[config.mk]
export PLATFORM = asap7
export DESIGN_NAME = branch_resolution_queue_flat
export DESIGN_NICKNAME = d
export VERILOG_FILES = /design/src/rtl/branch_resolution_queue_pkg.sv /design/src/rtl/branch_resolution_queue_if.sv /design/src/rtl/branch_resolution_queue_bp_counter_update.sv /design/src/rtl/branch_resolution_queue.sv /design/src/flat_wrapper.sv
export SDC_FILE = /design/constraint.sdc
export NUM_CORES = 1
export LEC_CHECK = 0
export ABC_AREA = 1
export BUFFER_PORTS_ARGS = -buffer_cell BUFx2_ASAP7_75t_R
export CAP_MARGIN = 20
export CORE_MARGIN = 0.75
export CORE_UTILIZATION = 56
export CORNER = BC
export CTS_BUF_LIST = BUFx2_ASAP7_75t_R BUFx4_ASAP7_75t_R BUFx8_ASAP7_75t_R
export DETAILED_ROUTE_END_ITERATION = 10
export HOLD_SLACK_MARGIN = 15.0
export PLACE_DENSITY = 0.84
export SETUP_SLACK_MARGIN = 30.0
export SLEW_MARGIN = 20
export SYNTH_ARGS = -nofsm -noshare
export SYNTH_HDL_FRONTEND = slang
export SYNTH_SLANG_ARGS = --single-unit
[constraint.sdc]
# times in ps, capacitances in fF
create_clock -name clk -period 280 [get_ports clk]
set_input_delay 28 -clock clk [delete_from_list [all_inputs] [get_ports clk]]
set_output_delay 28 -clock clk [all_outputs]
set_load 2 [all_outputs]
[src/rtl/branch_resolution_queue_pkg.sv]
// Shared types and counter encodings for the branch resolution queue.
package branch_resolution_queue_pkg;

    typedef struct packed {
        logic [31:0] pc;
        logic [31:0] target;
        logic [1:0]  outcome;
        logic        hit;
    } bp_entry_t;

    localparam logic [1:0] BP_STRONG_NT = 2'b00;
    localparam logic [1:0] BP_WEAK_NT   = 2'b01;
    localparam logic [1:0] BP_WEAK_T    = 2'b10;
    localparam logic [1:0] BP_STRONG_T  = 2'b11;

endpackage

[src/rtl/branch_resolution_queue_if.sv]
// IF-side capture and MEM-side resolve/flush signals of the branch resolution queue.
interface branch_resolution_queue_if;
    logic        if_push;
    logic [31:0] if_pc;
    logic [31:0] if_predicted_target;
    logic [1:0]  if_predicted_outcome;
    logic        if_btb_hit;
    logic        mem_resolve;
    logic [31:0] mem_pc;
    logic        mem_is_branch;
    logic        mem_taken;
    logic [31:0] mem_target;
    logic        if_full;
    logic        mem_head_valid;
    logic [31:0] mem_predicted_pcmux_out;
    logic [1:0]  mem_predicted_branch_outcome;
    logic        mem_BTB_hit;
    logic [1:0]  mem_updated_prediction;
    logic        mem_misprediction;
    logic        flush;
    logic [31:0] redirect_pc;
    logic        order_error;

    modport master (
        output if_push, if_pc, if_predicted_target, if_predicted_outcome, if_btb_hit,
               mem_resolve, mem_pc, mem_is_branch, mem_taken, mem_target,
        input  if_full, mem_head_valid, mem_predicted_pcmux_out, mem_predicted_branch_outcome,
               mem_BTB_hit, mem_updated_prediction, mem_misprediction, flush, redirect_pc,
               order_error
    );

    modport slave (
        input  if_push, if_pc, if_predicted_target, if_predicted_outcome, if_btb_hit,
               mem_resolve, mem_pc, mem_is_branch, mem_taken, mem_target,
        output if_full, mem_head_valid, mem_predicted_pcmux_out, mem_predicted_branch_outcome,
               mem_BTB_hit, mem_updated_prediction, mem_misprediction, flush, redirect_pc,
               order_error
    );
endinterface

[src/rtl/branch_resolution_queue_bp_counter_update.sv]
// Next 2-bit predictor counter from the resolved outcome; BTB misses seed a weak state.
module bp_counter_update
    import branch_resolution_queue_pkg::*;
(
    input  logic [1:0] counter,
    input  logic       hit,
    input  logic       is_branch,
    input  logic       taken,
    output logic [1:0] next_counter
);

    always_comb begin
        next_counter = counter;
        if (is_branch) begin
            if (!hit)
                next_counter = taken ? BP_WEAK_T : BP_WEAK_NT;
            else if (taken)
                next_counter = (counter == BP_STRONG_T) ? counter : counter + 2'd1;
            else
                next_counter = (counter == BP_STRONG_NT) ? counter : counter - 2'd1;
        end
    end

endmodule

[src/rtl/branch_resolution_queue.sv]
// In-order queue of IF-stage predictions replayed at MEM; detects mispredicts, issues flush/redirect.
// Optional perf counters are built when BRANCH_PERF_EN is defined.
module branch_resolution_queue
    import branch_resolution_queue_pkg::*;
#(
    parameter int DEPTH = 4
) (
    input  logic clk,
    input  logic rst,
    branch_resolution_queue_if.slave bq
`ifdef BRANCH_PERF_EN
    ,
    output logic [31:0] perf_branches,
    output logic [31:0] perf_mispredicts
`endif
);

    localparam int PTR_W = $clog2(DEPTH);
    localparam logic [PTR_W:0] CNT_FULL = (PTR_W+1)'(DEPTH);

    bp_entry_t        entries [DEPTH];
    logic [PTR_W-1:0] wr_ptr, rd_ptr;
    logic [PTR_W:0]   count;
    bp_entry_t        head;
    logic             head_valid, pop, push_ok, mispred;
    logic [1:0]       next_counter;

    assign head_valid = (count != '0);
    assign head       = entries[rd_ptr];
    assign pop        = bq.mem_resolve && head_valid;
    assign push_ok    = bq.if_push && (!bq.if_full || bq.mem_resolve);

    bp_counter_update u_ctr (
        .counter      (head.outcome),
        .hit          (head.hit),
        .is_branch    (bq.mem_is_branch),
        .taken        (bq.mem_taken),
        .next_counter (next_counter)
    );

    always_comb begin
        mispred = 1'b0;
        if (pop) begin
            if (head.hit)
                mispred = (head.outcome[1] != bq.mem_taken) ||
                          (bq.mem_taken && (head.target != bq.mem_target));
            else
                mispred = bq.mem_is_branch && bq.mem_taken;
        end
    end

    // Head view reads zero when empty so stale storage never leaks to MEM.
    assign bq.if_full                      = (count == CNT_FULL);
    assign bq.mem_head_valid               = head_valid;
    assign bq.mem_predicted_pcmux_out      = head_valid ? head.target  : '0;
    assign bq.mem_predicted_branch_outcome = head_valid ? head.outcome : '0;
    assign bq.mem_BTB_hit                  = head_valid && head.hit;
    assign bq.mem_updated_prediction       = head_valid ? next_counter : '0;
    assign bq.mem_misprediction            = mispred;

    // Storage has no reset; validity is tracked solely by count.
    always_ff @(posedge clk) begin
        if (push_ok && !mispred)
            entries[wr_ptr] <= '{pc: bq.if_pc, target: bq.if_predicted_target,
                                 outcome: bq.if_predicted_outcome, hit: bq.if_btb_hit};
    end

    always_ff @(posedge clk) begin
        if (!rst) begin
            wr_ptr         <= '0;
            rd_ptr         <= '0;
            count          <= '0;
            bq.flush       <= 1'b0;
            bq.redirect_pc <= '0;
            bq.order_error <= 1'b0;
        end else begin
            bq.flush <= mispred;
            if (pop && (head.pc != bq.mem_pc))
                bq.order_error <= 1'b1;
            if (mispred) begin
                // Everything younger than the mispredicted branch is wrong-path.
                wr_ptr         <= '0;
                rd_ptr         <= '0;
                count          <= '0;
                bq.redirect_pc <= bq.mem_taken ? bq.mem_target : bq.mem_pc + 32'd4;
            end else begin
                if (push_ok) wr_ptr <= wr_ptr + PTR_W'(1);
                if (pop)     rd_ptr <= rd_ptr + PTR_W'(1);
                case ({push_ok, pop})
                    2'b10:   count <= count + 1'b1;
                    2'b01:   count <= count - 1'b1;
                    default: count <= count;
                endcase
            end
        end
    end

`ifdef BRANCH_PERF_EN
    always_ff @(posedge clk) begin
        if (!rst) begin
            perf_branches    <= '0;
            perf_mispredicts <= '0;
        end else begin
            if (pop && bq.mem_is_branch && (perf_branches != '1))
                perf_branches <= perf_branches + 32'd1;
            if (mispred && (perf_mispredicts != '1))
                perf_mispredicts <= perf_mispredicts + 32'd1;
        end
    end
`endif

endmodule

[src/flat_wrapper.sv]
// flat-port wrapper written by rule: the top's interface ports become plain ports
module branch_resolution_queue_flat import branch_resolution_queue_pkg::*;
#(
    parameter int DEPTH = 4
)
  (clk, rst, bq_if_push, bq_if_pc, bq_if_predicted_target, bq_if_predicted_outcome, bq_if_btb_hit, bq_mem_resolve, bq_mem_pc, bq_mem_is_branch, bq_mem_taken, bq_mem_target, bq_if_full, bq_mem_head_valid, bq_mem_predicted_pcmux_out, bq_mem_predicted_branch_outcome, bq_mem_BTB_hit, bq_mem_updated_prediction, bq_mem_misprediction, bq_flush, bq_redirect_pc, bq_order_error);
  branch_resolution_queue_if bq_i ();
  input  logic clk;
  input  logic rst;
  input wire logic [$bits(bq_i.if_push)-1:0] bq_if_push;
  input wire logic [$bits(bq_i.if_pc)-1:0] bq_if_pc;
  input wire logic [$bits(bq_i.if_predicted_target)-1:0] bq_if_predicted_target;
  input wire logic [$bits(bq_i.if_predicted_outcome)-1:0] bq_if_predicted_outcome;
  input wire logic [$bits(bq_i.if_btb_hit)-1:0] bq_if_btb_hit;
  input wire logic [$bits(bq_i.mem_resolve)-1:0] bq_mem_resolve;
  input wire logic [$bits(bq_i.mem_pc)-1:0] bq_mem_pc;
  input wire logic [$bits(bq_i.mem_is_branch)-1:0] bq_mem_is_branch;
  input wire logic [$bits(bq_i.mem_taken)-1:0] bq_mem_taken;
  input wire logic [$bits(bq_i.mem_target)-1:0] bq_mem_target;
  output wire logic [$bits(bq_i.if_full)-1:0] bq_if_full;
  output wire logic [$bits(bq_i.mem_head_valid)-1:0] bq_mem_head_valid;
  output wire logic [$bits(bq_i.mem_predicted_pcmux_out)-1:0] bq_mem_predicted_pcmux_out;
  output wire logic [$bits(bq_i.mem_predicted_branch_outcome)-1:0] bq_mem_predicted_branch_outcome;
  output wire logic [$bits(bq_i.mem_BTB_hit)-1:0] bq_mem_BTB_hit;
  output wire logic [$bits(bq_i.mem_updated_prediction)-1:0] bq_mem_updated_prediction;
  output wire logic [$bits(bq_i.mem_misprediction)-1:0] bq_mem_misprediction;
  output wire logic [$bits(bq_i.flush)-1:0] bq_flush;
  output wire logic [$bits(bq_i.redirect_pc)-1:0] bq_redirect_pc;
  output wire logic [$bits(bq_i.order_error)-1:0] bq_order_error;
  assign bq_i.if_push = bq_if_push;
  assign bq_i.if_pc = bq_if_pc;
  assign bq_i.if_predicted_target = bq_if_predicted_target;
  assign bq_i.if_predicted_outcome = bq_if_predicted_outcome;
  assign bq_i.if_btb_hit = bq_if_btb_hit;
  assign bq_i.mem_resolve = bq_mem_resolve;
  assign bq_i.mem_pc = bq_mem_pc;
  assign bq_i.mem_is_branch = bq_mem_is_branch;
  assign bq_i.mem_taken = bq_mem_taken;
  assign bq_i.mem_target = bq_mem_target;
  assign bq_if_full = bq_i.if_full;
  assign bq_mem_head_valid = bq_i.mem_head_valid;
  assign bq_mem_predicted_pcmux_out = bq_i.mem_predicted_pcmux_out;
  assign bq_mem_predicted_branch_outcome = bq_i.mem_predicted_branch_outcome;
  assign bq_mem_BTB_hit = bq_i.mem_BTB_hit;
  assign bq_mem_updated_prediction = bq_i.mem_updated_prediction;
  assign bq_mem_misprediction = bq_i.mem_misprediction;
  assign bq_flush = bq_i.flush;
  assign bq_redirect_pc = bq_i.redirect_pc;
  assign bq_order_error = bq_i.order_error;
  branch_resolution_queue #(.DEPTH(DEPTH)) u_core (.clk(clk), .rst(rst), .bq(bq_i));
endmodule
==> parameters.txt, run 1 <==
Parameter                              Value

Synthesis
  Share of Yosys cell area claimed by the top area cell type ... 29.0%
  Average cell area after synthesis ... 0.116 µm²
  Cells taking the most area after synthesis ... DFFHQNx1_ASAP7_75t_R (29%), AOI21x1_ASAP7_75t_R (18%), NAND2x1_ASAP7_75t_R (10%)
  Total of warnings raised by yosys ... 1
  Prevailing post-synth register cell ... DFFHQNx1_ASAP7_75t_R
  Dominant combinational cell family by area after synthesis ... compound AO/OA/AOI/OAI gates
  Leading cell type by number of instances after synthesis ... INVx1_ASAP7_75t_R
  Most used standard cells in the synthesized netlist ... INVx1_ASAP7_75t_R (499), AOI21x1_ASAP7_75t_R (489), NAND2x1_ASAP7_75t_R (365), DFFHQNx1_ASAP7_75t_R (311), NOR2x1_ASAP7_75t_R (226)
  Fraction of the mapped netlist area in simple logic gates ... 25.6%
  Unique cell type count in the Yosys netlist ... 37
  Syn Inst Count ... 2688
  Post-Syn Area ... 312 µm²
  FFs w/ async S/R, synth ... 0%
  Synthesized-area fraction occupied by adder cells ... 0%
  Area fraction in compound gates after synthesis ... 30.3%
  Sequential area share after synthesis ... 29.0%
  Cell taking the most area after synthesis ... DFFHQNx1_ASAP7_75t_R
  Synthesized Nets ... 2825
  Xor/xnor cell area share of the yosys netlist ... 2.72%
  Post-synthesis register bit count ... 311

Route
  Highest routed metal layer ... M6
  DRT antenna net count ... 0
  Drt initial violations ... 398
  Detailed-routing wirelength on M2 ... 2.63 mm
  DR WL M3 ... 4.80 mm
  Total Wirelength ... 9.46 mm
  Detailed Routing Iterations Pass 1 ... 5
  Post-detailed-route wirelength per cell ... 2.62 µm
  Total DRC errors in the routed layout ... 0
  Vias per cell ... 7.57
  Count of vias placed by the detailed router ... 27342
  Routed wire length on M4 ... 1.55 mm

Global route
  Via count of the first global-routing pass ... 24673
  Maximum number of pins on one net before global-route repair ... 50
  GR Overflow Total ... 0
  Wire length of the first global-routing pass ... 13.0 mm
  Total track usage ... 16.1%

Hold path
  Count of cells along the worst hold path ... 5
  Source of the worst hold timing path ... bq_mem_target[26]
  Tightest Hold Check Type ... primary input to register
  Worst Hold Path EP ... u_core.bq.redirect_pc[26]

CTS
  Clock tree root driver cell ... BUFx8_ASAP7_75t_R
  Clock Pin Slew Worst Setup and Hold Paths ... 12 ps
  Bufs on Longest Clock Path ... 3
  Inserted Clock Buffers ... 39
  H-tree level count ... 2
  Sink count of the clock tree ... 311
  Clock latency reported for the late side of the worst-skew pair ... 67 ps
  TritonCTS clock tree ... done

Floorplanning
  Area of the die ... 631 µm²
  Starting density of the core ... 56.4%
  Die outline height ... 25.1 µm
  Row cnt ... 87
  Number of primary I/O pins ... 211
  Core Region ... 554 µm²
  Chip Width ... 25.1 µm

Worst setup path
  Category of the worst setup path capture point ... primary output
  Crit path arrival time ... 363 ps
  Startpoint Class ... register
  Critical path peak fanout ... 25
  Worst R2R End ... u_core.entries[1][64]
  Setup slack, reg-to-reg ... -101 ps
  Worst reg-to-reg path cell count ... 21
  CP Class ... register to primary output
  Data required time of the worst path ... 252 ps

Run status
  Violations in the final reports ... negative setup slack
  Outcome ... complete, but fails checks

Cells and area
  Fraction of layout instances using a drive strength above 1 ... 33.3%
  Fillers ... 2103
  Antenna cells ... 0
  Multi-input combinational cell area ... 186 µm²
  Area growth from synthesis to layout ... 27.0%
  Post-route design area ... 397 µm²
  Number of nets in the finished design ... 3555
  Non-filler instance count after layout ... 3611
  Sequential cell area ... 90.7 µm²

STA
  Fmax achieved ... 2550 MHz
  Final worst path period need ... 391 ps
  Number of pins with negative max-slew slack in the final report ... 0
  Worst slew margin relative to its limit ... 57.6%
  Unrepaired setup endpoints after global routing ... yes
  Final setup violating endpoints ... 337
  Final worst clock skew ... 5.38 ps
  Final setup slack of the worst path ... -111 ps
  Setup TNS Final ... -28221 ps
  Worst slack on hold paths ... 18.1 ps
  Hold Vio Cnt, Final ... 0
  Final worst-path cycle share ... 140%
  Slew at the pin closest to its max-slew limit ... 136 ps

Placed design
  Port Buf Inserts ... 210
  Total half-perimeter wirelength after legalization and detailed placement ... 5.96 mm
  Number of placed cells counting well taps ... 3133
  Dpl cell area ... 343 µm²
  Routability cong. ... 0.610

Power
  Final Total Pwr ... 13.7 mW
  Power density of the placed cells ... 34400 nW/µm²
  Standby leakage power ... 264 nW
  Peak supply drop ... 13900 µV

Flow run
  Reported max-cap violation count ... 0
[per-layer routing]
| layer | GRT usage, % | vias to the layer above |
|---|---|---|
| M1 | - | 9919 |
| M2 | 34.9 | 14396 |
| M3 | 34.5 | 2618 |
| M4 | 4.39 | 396 |
| M5 | 4.29 | 13 |
| M6 | 0 | 0 |
| M7 | 0 | - |
[layout by cell type, fill, tap and decap left out, types with 4 or more instances in the layout]
master	synthesis	routed
BUFx12f_ASAP7_75t_R	7	54
AO32x1_ASAP7_75t_R	26	26
AO22x1_ASAP7_75t_R	5	5
OR4x1_ASAP7_75t_R	9	9
XNOR2x2_ASAP7_75t_R	18	18
INVx2_ASAP7_75t_R	3	9
NAND2x1_ASAP7_75t_R	365	352
AOI21x1_ASAP7_75t_R	489	489
NOR2x1_ASAP7_75t_R	226	220
NAND2x2_ASAP7_75t_R	19	32
BUFx8_ASAP7_75t_R	0	45
OA21x2_ASAP7_75t_R	44	44
NOR2x2_ASAP7_75t_R	4	10
AND2x2_ASAP7_75t_R	59	55
BUFx3_ASAP7_75t_R	20	163
AO21x1_ASAP7_75t_R	51	51
BUFx4f_ASAP7_75t_R	17	15
BUFx2_ASAP7_75t_R	114	541
NAND3x1_ASAP7_75t_R	80	75
INVx4_ASAP7_75t_R	1	4
NAND3x2_ASAP7_75t_R	0	5
XOR2x2_ASAP7_75t_R	35	35
AND3x1_ASAP7_75t_R	34	34
AND4x1_ASAP7_75t_R	5	5
INVx1_ASAP7_75t_R	499	497
BUFx6f_ASAP7_75t_R	16	88
DFFHQNx1_ASAP7_75t_R	311	309
OAI21x1_ASAP7_75t_R	196	196
OAI22x1_ASAP7_75t_R	7	7
NOR3x1_ASAP7_75t_R	13	13
[area by class of cell]
class / count / share of cell area [%]
Clock inverter: 9 / 0.169
Timing Repair inverter: 1 / 0.0220
Sequential cell: 311 / 22.9
Multi-Input combinational cell: 1700 / 46.8
Inverter: 504 / 5.61
Clock buffer: 51 / 2.09
Tap cell: 174 / 1.28
Timing Repair Buffer: 861 / 21.2
[registers in the layout, indices dropped and copies added (netlist names), named ones only]
signal	flops
u_core.bq.redirect_pc	32
u_core.count	3
u_core.rd_ptr	2
u_core.wr_ptr	2
u_core.entries	268
u_core.bq.flush	1
u_core.bq.order_error	1
[logic make-up (layout without fill, tap and decap cells)]
group,Yosys count,after routing
compound gates,826,826
buf+inv,679,1426
flops,311,311
xor+xnor,53,53
simple gates,819,821
[per-stage QoR]
| step | util, % | setup WS [ps] |
|---|---|---|
| after floorplan | - | -29.3 |
| after global placement | 61.9 | -59.8 |
| after detailed placement | 61.9 | -64.5 |
| after CTS | 69.4 | -102 |
| after global routing | 71.6 | -120 |
| final | 71.6 | -111 |
[worst max-delay path, cell delays in order (launching register included)]
cell                  delay (ps)
DFFHQNx3_ASAP7_75t_R          51
BUFx6f_ASAP7_75t_R            20
BUFx12f_ASAP7_75t_R           17
OAI21x1_ASAP7_75t_R           17
NOR2x1_ASAP7_75t_R            12
NOR2x1_ASAP7_75t_R            14
XNOR2x2_ASAP7_75t_R           28
NAND2x1_ASAP7_75t_R           12
NOR2x1_ASAP7_75t_R            10
NAND2x1_ASAP7_75t_R           12
NOR2x1_ASAP7_75t_R            12
NAND3x1_ASAP7_75t_R           12
AOI21x1_ASAP7_75t_R           10
BUFx3_ASAP7_75t_R             16
NOR2x2_ASAP7_75t_R             9
BUFx6f_ASAP7_75t_R            14
BUFx3_ASAP7_75t_R             13
[timing repair]
item                                    CTS  global route
pin swaps                                19            35
hold buffers                            326             0
gates cloned                             12            28
gates resized for setup                  86           133
setup buffers                            32            20
endpoints found under the setup margin  349           349
hold endpoints to repair                307             0
[how the worst max path moves through the flow]
stage / startpoint / slack, ps / cells past startpoint / end
after floorplan: register / -29 / 16 / u_core.entries[2][10]
after global placement: register / -60 / 18 / u_core.entries[1][32]
after detailed placement: register / -64 / 16 / u_core.entries[0][18]
after CTS: register / -102 / 16 / bq_mem_misprediction
after global routing: register / -120 / 18 / bq_mem_misprediction
final: register / -111 / 16 / bq_mem_misprediction
[where the power goes]
part / internal (mW) / total (mW) / switching [mW]
combinational: 3.76 / 8.61 / 4.85
sequential: 3.16 / 3.64 / 0.475
clock: 0.765 / 1.42 / 0.653
Note: power is estimated with default switching activity, not from simulation.
==> run 2: changes to the inputs <==
- CORE_UTILIZATION: 56 -> 55
- CTS_BUF_LIST: BUFx2_ASAP7_75t_R BUFx4_ASAP7_75t_R BUFx8_ASAP7_75t_R -> unset
- PLACE_DENSITY: 0.84 -> 0.83
==> parameters.txt, run 2 (same netlist as run 1, synthesis figures left out) <==
Parameter                              Value

Cells and area
  Sequential cell area ... 90.8 µm²
  Flip-flop count of the largest register after layout ... 268
  Most common cell after layout, fill and taps aside ... BUFx2_ASAP7_75t_R
  Fraction of layout instances using a drive strength above 1 ... 38.4%
  Largest registers ... u_core.entries x268, u_core.bq.redirect_pc x32, u_core.count x3
  Number of nets in the finished design ... 3660
  Antenna cells ... 0
  Multi-input combinational cell area ... 197 µm²
  Area growth from synthesis to layout ... 37.6%
  Register with the most flip-flops ... u_core.entries
  Fillers ... 1716
  Leading cell types in the layout, fill and taps excluded ... BUFx2_ASAP7_75t_R (559), INVx1_ASAP7_75t_R (495), AOI21x1_ASAP7_75t_R (489)

Route
  Detailed-routing wirelength on M2 ... 2.92 mm
  Count of vias placed by the detailed router ... 29258
  Total DRC errors in the routed layout ... 0
  Detailed Routing Iterations Pass 1 ... 6
  DRT antenna net count ... 0
  Routed wire length on M4 ... 1.95 mm
  DR WL M3 ... 5.67 mm
  Vias per cell ... 7.88
  Drt initial violations ... 566
  Total Wirelength ... 11.3 mm
  Post-detailed-route wirelength per cell ... 3.04 µm

Placed design
  Port Buf Inserts ... 210
  Total half-perimeter wirelength after legalization and detailed placement ... 5.97 mm
  Routability cong. ... 0.633

Power
  Standby leakage power ... 306 nW
  Peak supply drop ... 12900 µV
  Power density of the placed cells ... 34800 nW/µm²
  Final Total Pwr ... 15.0 mW

Run status
  Outcome ... complete, but fails checks
  Violations in the final reports ... max-slew violations, negative setup slack

STA
  Final setup violating endpoints ... 346
  Unrepaired setup endpoints after global routing ... yes
  Final worst clock skew ... 8.98 ps
  Hold Vio Cnt, Final ... 0
  Final worst path period need ... 397 ps
  Number of pins with negative max-slew slack in the final report ... 18
  Setup TNS Final ... -32869 ps
  Worst slew margin relative to its limit ... -17.5%
  Slew at the pin closest to its max-slew limit ... 376 ps
  Fmax achieved ... 2520 MHz
  Final setup slack of the worst path ... -117 ps
  Final worst-path cycle share ... 142%

Worst setup path
  Worst R2R End ... u_core.entries[1][56]
  Startpoint Class ... register
  Worst reg-to-reg path cell count ... 19
  CP Class ... register to primary output
  Crit path arrival time ... 369 ps
  Category of the worst setup path capture point ... primary output
  Data required time of the worst path ... 252 ps
  Critical path peak fanout ... 21
  Setup slack, reg-to-reg ... -112 ps

Hold path
  Source of the worst hold timing path ... bq_mem_target[22]
  Count of cells along the worst hold path ... 6
  Worst Hold Path EP ... u_core.bq.redirect_pc[22]
  Tightest Hold Check Type ... primary input to register

CTS
  Clock latency reported for the late side of the worst-skew pair ... 73 ps
  Clock tree root driver cell ... BUFx8_ASAP7_75t_R
  Inserted Clock Buffers ... 18
  Sink count of the clock tree ... 311
  TritonCTS clock tree ... done
  Clock Pin Slew Worst Setup and Hold Paths ... 16 ps
  H-tree level count ... 1
  Bufs on Longest Clock Path ... 3

Global route
  Via count of the first global-routing pass ... 26463
  GR Overflow Total ... 0
  Total track usage ... 18.4%
  Wire length of the first global-routing pass ... 14.8 mm
  Maximum number of pins on one net before global-route repair ... 49

Floorplanning
  Number of primary I/O pins ... 211
  Core Region ... 566 µm²
  Row cnt ... 88
  Starting density of the core ... 55.2%
  Die outline height ... 25.3 µm
  Area of the die ... 642 µm²
  Chip Width ... 25.3 µm

Flow run
  Reported max-cap violation count ... 0
[run 2: cell types whose count changed in the layout (fill, tap and decap cells not counted), sizes merged]
cell,delta
INV,-4
CKINVDC,+2
AND2,+2
BUF,+98
[run 2: area by class of cell]
type / instances / share of cell area [%]
clock buffer: 25 / 1.60
inverter: 504 / 5.19
clock inverter: 7 / 0.271
sequential: 311 / 21.1
tap: 176 / 1.19
timing repair buffer: 985 / 24.7
timing repair inverter: 1 / 0.0237
multi-input combinational: 1702 / 45.9
[run 2: per-layer routing]
layer,share of wire [%],GRT usage [%],up-vias
M6,0.098,0,8
M1,-,-,10073
M3,50,39.5,3258
M5,6.3,5.91,18
M4,17,6.14,591
M2,26,37.8,15310
M7,0.13,0,-
[run 2: how the worst max path moves through the flow]
stage / endpoint / slack (ps)
finish: bq_mem_misprediction / -117
global route: bq_mem_misprediction / -120
CTS: bq_mem_misprediction / -100
detailed placement: u_core.entries[3][33] / -60
global placement: u_core.entries[0][20] / -58
floorplan: u_core.entries[2][10] / -29
[run 2: stage by stage]
step                hold slack, ps  worst slack [ps]  instance area, µm²  cells  util, %
finish                        16.6              -117                 430   3711     76.0
global route                  16.4              -120                 430   3711     76.0
CTS                           15.2             -99.6                 418   3656     73.8
detailed placement            41.7             -60.2                 343   3135     60.6
global placement              41.5             -57.6                 343   3135     60.6
floorplan                     28.0             -29.3                 314   2688        -
[run 2: report_power, final]
part | internal (mW) | switching, mW | leakage, nW | total, mW
registers | 3.15 | 0.521 | 48.2 | 3.68
clock network | 0.713 | 0.675 | 7.45 | 1.39
logic | 4.46 | 5.44 | 251 | 9.89
total | 8.32 | 6.63 | 306 | 15.0
[run 2: what timing repair did]
action / CTS / global route
pin swaps: 103 / 132
cloned: 44 / 5
hold endpoints to repair: 307 / 1
endpoints found under the setup margin: 350 / 349
hold buffers: 371 / 1
setup buffers: 74 / 49
gates resized for setup: 427 / 141
[run 2: critical path: stages (launching register included)]
cell and delay (ps):
DFFHQNx3_ASAP7_75t_R 61, BUFx12f_ASAP7_75t_R 20, OAI21x1_ASAP7_75t_R 18, NOR2x1_ASAP7_75t_R 21
INVx2_ASAP7_75t_R 11, AOI21x1_ASAP7_75t_R 12, NOR2x1_ASAP7_75t_R 12, NAND2x1_ASAP7_75t_R 12
NOR2x1_ASAP7_75t_R 12, NAND2x1_ASAP7_75t_R 14, NOR2x1_ASAP7_75t_R 11, NAND3x1_ASAP7_75t_R 12
AOI21x1_ASAP7_75t_R 15, NOR2x2_ASAP7_75t_R 12, BUFx6f_ASAP7_75t_R 14, BUFx6f_ASAP7_75t_R 12
==> run 3: changes to the inputs <==
- ABC_AREA: 1 -> unset
- CORE_UTILIZATION: 55 -> 54
- SKIP_LAST_GASP: unset -> 1
==> parameters.txt, run 3 <==
Parameter                              Value

Power
  Standby leakage power ... 221 nW
  Final Total Pwr ... 9.54 mW
  Peak supply drop ... 10100 µV
  Power density of the placed cells ... 29000 nW/µm²

Synthesis
  Cells taking the most area after synthesis ... DFFHQNx1_ASAP7_75t_R (38%), AO21x1_ASAP7_75t_R (14%), AOI21x1_ASAP7_75t_R (13%)
  Post-synthesis register bit count ... 311
  Most used standard cells in the synthesized netlist ... AO21x1_ASAP7_75t_R (372), DFFHQNx1_ASAP7_75t_R (311), AOI21x1_ASAP7_75t_R (262), INVx1_ASAP7_75t_R (158), BUFx2_ASAP7_75t_R (97)
  Syn Inst Count ... 1870
  Post-Syn Area ... 241 µm²
  Prevailing post-synth register cell ... DFFHQNx1_ASAP7_75t_R
  Cell taking the most area after synthesis ... DFFHQNx1_ASAP7_75t_R
  Leading cell type by number of instances after synthesis ... AO21x1_ASAP7_75t_R
  Xor/xnor cell area share of the yosys netlist ... 5.73%
  Synthesized Nets ... 2007
  Sequential area share after synthesis ... 37.7%
  Share of Yosys cell area claimed by the top area cell type ... 37.7%
  Fraction of the mapped netlist area in simple logic gates ... 12.7%
  Unique cell type count in the Yosys netlist ... 33
  Dominant combinational cell family by area after synthesis ... compound AO/OA/AOI/OAI gates
  Synthesized-area fraction occupied by adder cells ... 0%
  Area fraction in compound gates after synthesis ... 35.6%
  FFs w/ async S/R, synth ... 0%
  Total of warnings raised by yosys ... 1
  Average cell area after synthesis ... 0.129 µm²

Placed design
  Total half-perimeter wirelength after legalization and detailed placement ... 4.64 mm
  Routability cong. ... 0.617
  Dpl cell area ... 275 µm²
  Pre-CTS setup slack ... -72.2 ps
  Port Buf Inserts ... 210
  Number of placed cells counting well taps ... 2353

Cells and area
  Fillers ... 1592
  Number of nets in the finished design ... 2859
  Area growth from synthesis to layout ... 36.5%
  Leading cell types in the layout, fill and taps excluded ... BUFx2_ASAP7_75t_R (645), AO21x1_ASAP7_75t_R (371), DFFHQNx1_ASAP7_75t_R (309)
  Non-filler instance count after layout ... 2899
  Post-route design area ... 329 µm²
  Fraction of layout instances using a drive strength above 1 ... 48.2%
  Final core utilization ... 75.1%
  Flip-flop count of the largest register after layout ... 268
  Largest registers ... u_core.entries x268, u_core.bq.redirect_pc x32, u_core.count x3
  Antenna cells ... 0
  Most common cell after layout, fill and taps aside ... BUFx2_ASAP7_75t_R
  Register with the most flip-flops ... u_core.entries

Worst setup path
  Category of the worst setup path capture point ... primary output
  CP Class ... register to primary output
  Crit path cell chain ... BUFx6f > BUFx12f > NAND2x1 > OA211x2 > OR3x1 > AO22x1 > OR5x1 > OR5x1 > OAI21x1 > BUFx6f > INVx4 > BUFx6f > BUFx6f
  Data required time of the worst path ... 252 ps
  Critical path peak fanout ... 13
  Critical-path cell with the highest stage delay ... DFFHQNx3_ASAP7_75t_R
  CP peak stage delay ... 49 ps
  Most common cell on crit path ... BUFx6f_ASAP7_75t_R
  Crit path arrival time ... 375 ps
  Startpoint Class ... register

STA
  Final worst-path cycle share ... 144%
  Final setup violating endpoints ... 342
  Setup TNS Final ... -30605 ps
  Final setup slack of the worst path ... -123 ps
  Fmax achieved ... 2480 MHz
  Worst slew margin relative to its limit ... 63.3%
  Number of pins with negative max-slew slack in the final report ... 0
  Worst slack on hold paths ... 17.0 ps
  Unrepaired setup endpoints after global routing ... yes
  Hold Vio Cnt, Final ... 0
  Final worst path period need ... 403 ps
  Final worst clock skew ... 6.03 ps
  Slew at the pin closest to its max-slew limit ... 117 ps

Global route
  Via count of the first global-routing pass ... 20328
  Total track usage ... 16.8%
  Maximum number of pins on one net before global-route repair ... 62
  Wire length of the first global-routing pass ... 10.9 mm
  GR Overflow Total ... 0

Route
  Vias per cell ... 7.75
  Highest routed metal layer ... M7
  Total DRC errors in the routed layout ... 0
  DRT antenna net count ... 0
  Drt initial violations ... 569
  Detailed Routing Iterations Pass 1 ... 6
  Count of vias placed by the detailed router ... 22455
  DR WL M3 ... 3.82 mm
  Post-detailed-route wirelength per cell ... 2.66 µm
  Routed wire length on M4 ... 1.36 mm
  Detailed-routing wirelength on M2 ... 2.24 mm
  Total Wirelength ... 7.72 mm

CTS
  H-tree level count ... 2
  Clock tree root driver cell ... BUFx4_ASAP7_75t_R
  Sink count of the clock tree ... 311
  Bufs on Longest Clock Path ... 3
  Inserted Clock Buffers ... 36
  Clock latency reported for the late side of the worst-skew pair ... 74 ps
  TritonCTS clock tree ... done
  Clock Pin Slew Worst Setup and Hold Paths ... 12 ps

Floorplanning
  Row cnt ... 77
  Chip Width ... 22.6 µm
  Die outline height ... 22.6 µm
  Number of primary I/O pins ... 211
  Area of the die ... 512 µm²
  Core Region ... 438 µm²
  Starting density of the core ... 55.0%

Run status
  Outcome ... complete, but fails checks
  Violations in the final reports ... negative setup slack

Hold path
  Tightest Hold Check Type ... primary input to register

Flow run
  Reported max-cap violation count ... 0
==> run 3: area by class of cell <==
| cell class | instances | area (µm²) | share of cell area, % |
|---|---|---|---|
| Clock buffer | 61 | 8.88 | 2.70 |
| Inverter | 161 | 7.14 | 2.17 |
| Sequential cell | 311 | 90.7 | 27.6 |
| Multi-Input combinational cell | 1249 | 132 | 40.0 |
| Timing Repair Buffer | 963 | 85.9 | 26.1 |
| Tap cell | 154 | 4.49 | 1.37 |
==> run 3: kinds of logic after synthesis <==
kind of cell | Yosys count
AOI/OAI and AO/OA | 820
buffers and inverters | 313
and+or+nand+nor | 340
xor gates and xnor gates | 86
DFF | 311
==> run 3: path summary, 6_finish.rpt <==
path,startpoint,slack (ps),cells past startpoint,to
hold / removal,bq_mem_pc[9],17,7,u_core.bq.redirect_pc[9]
hold reg to reg,u_core.bq.redirect_pc[7],35,1,u_core.bq.redirect_pc[7]
setup / recovery,register,-123,13,bq_mem_misprediction
setup reg to reg,register,-109,16,u_core.entries[2][41]
==> run 3: critical path, delay by kind of cell, from the launching register on <==
kind	cells	cell delay, ps
DFF	1	49
AOI/OAI and AO/OA	3	67
and+or+nand+nor	4	96
buffers and inverters	6	79
==> run 3: per-layer routing <==
metal  GRT usage (%)  vias to the layer above
M7                 0                        -
M2              37.1                    11715
M4              5.35                      289
M5              4.22                        2
M6                 0                        2
M1                 -                     8109
M3              35.2                     2338
==> run 3: repair_timing <==
action	4_1_cts	5_1_grt
gates resized for setup	93	56
hold endpoints to repair	311	0
setup buffers	15	13
gates cloned	26	7
hold buffers	424	0
endpoints found under the setup margin	350	350
pin swaps	13	5
==> run 3: report_power, final <==
group | internal [mW] | switching (mW) | leakage, nW
sequential | 3.03 | 0.589 | 48.1
clock | 0.774 | 0.616 | 7.39
combinational | 2.55 | 1.97 | 166
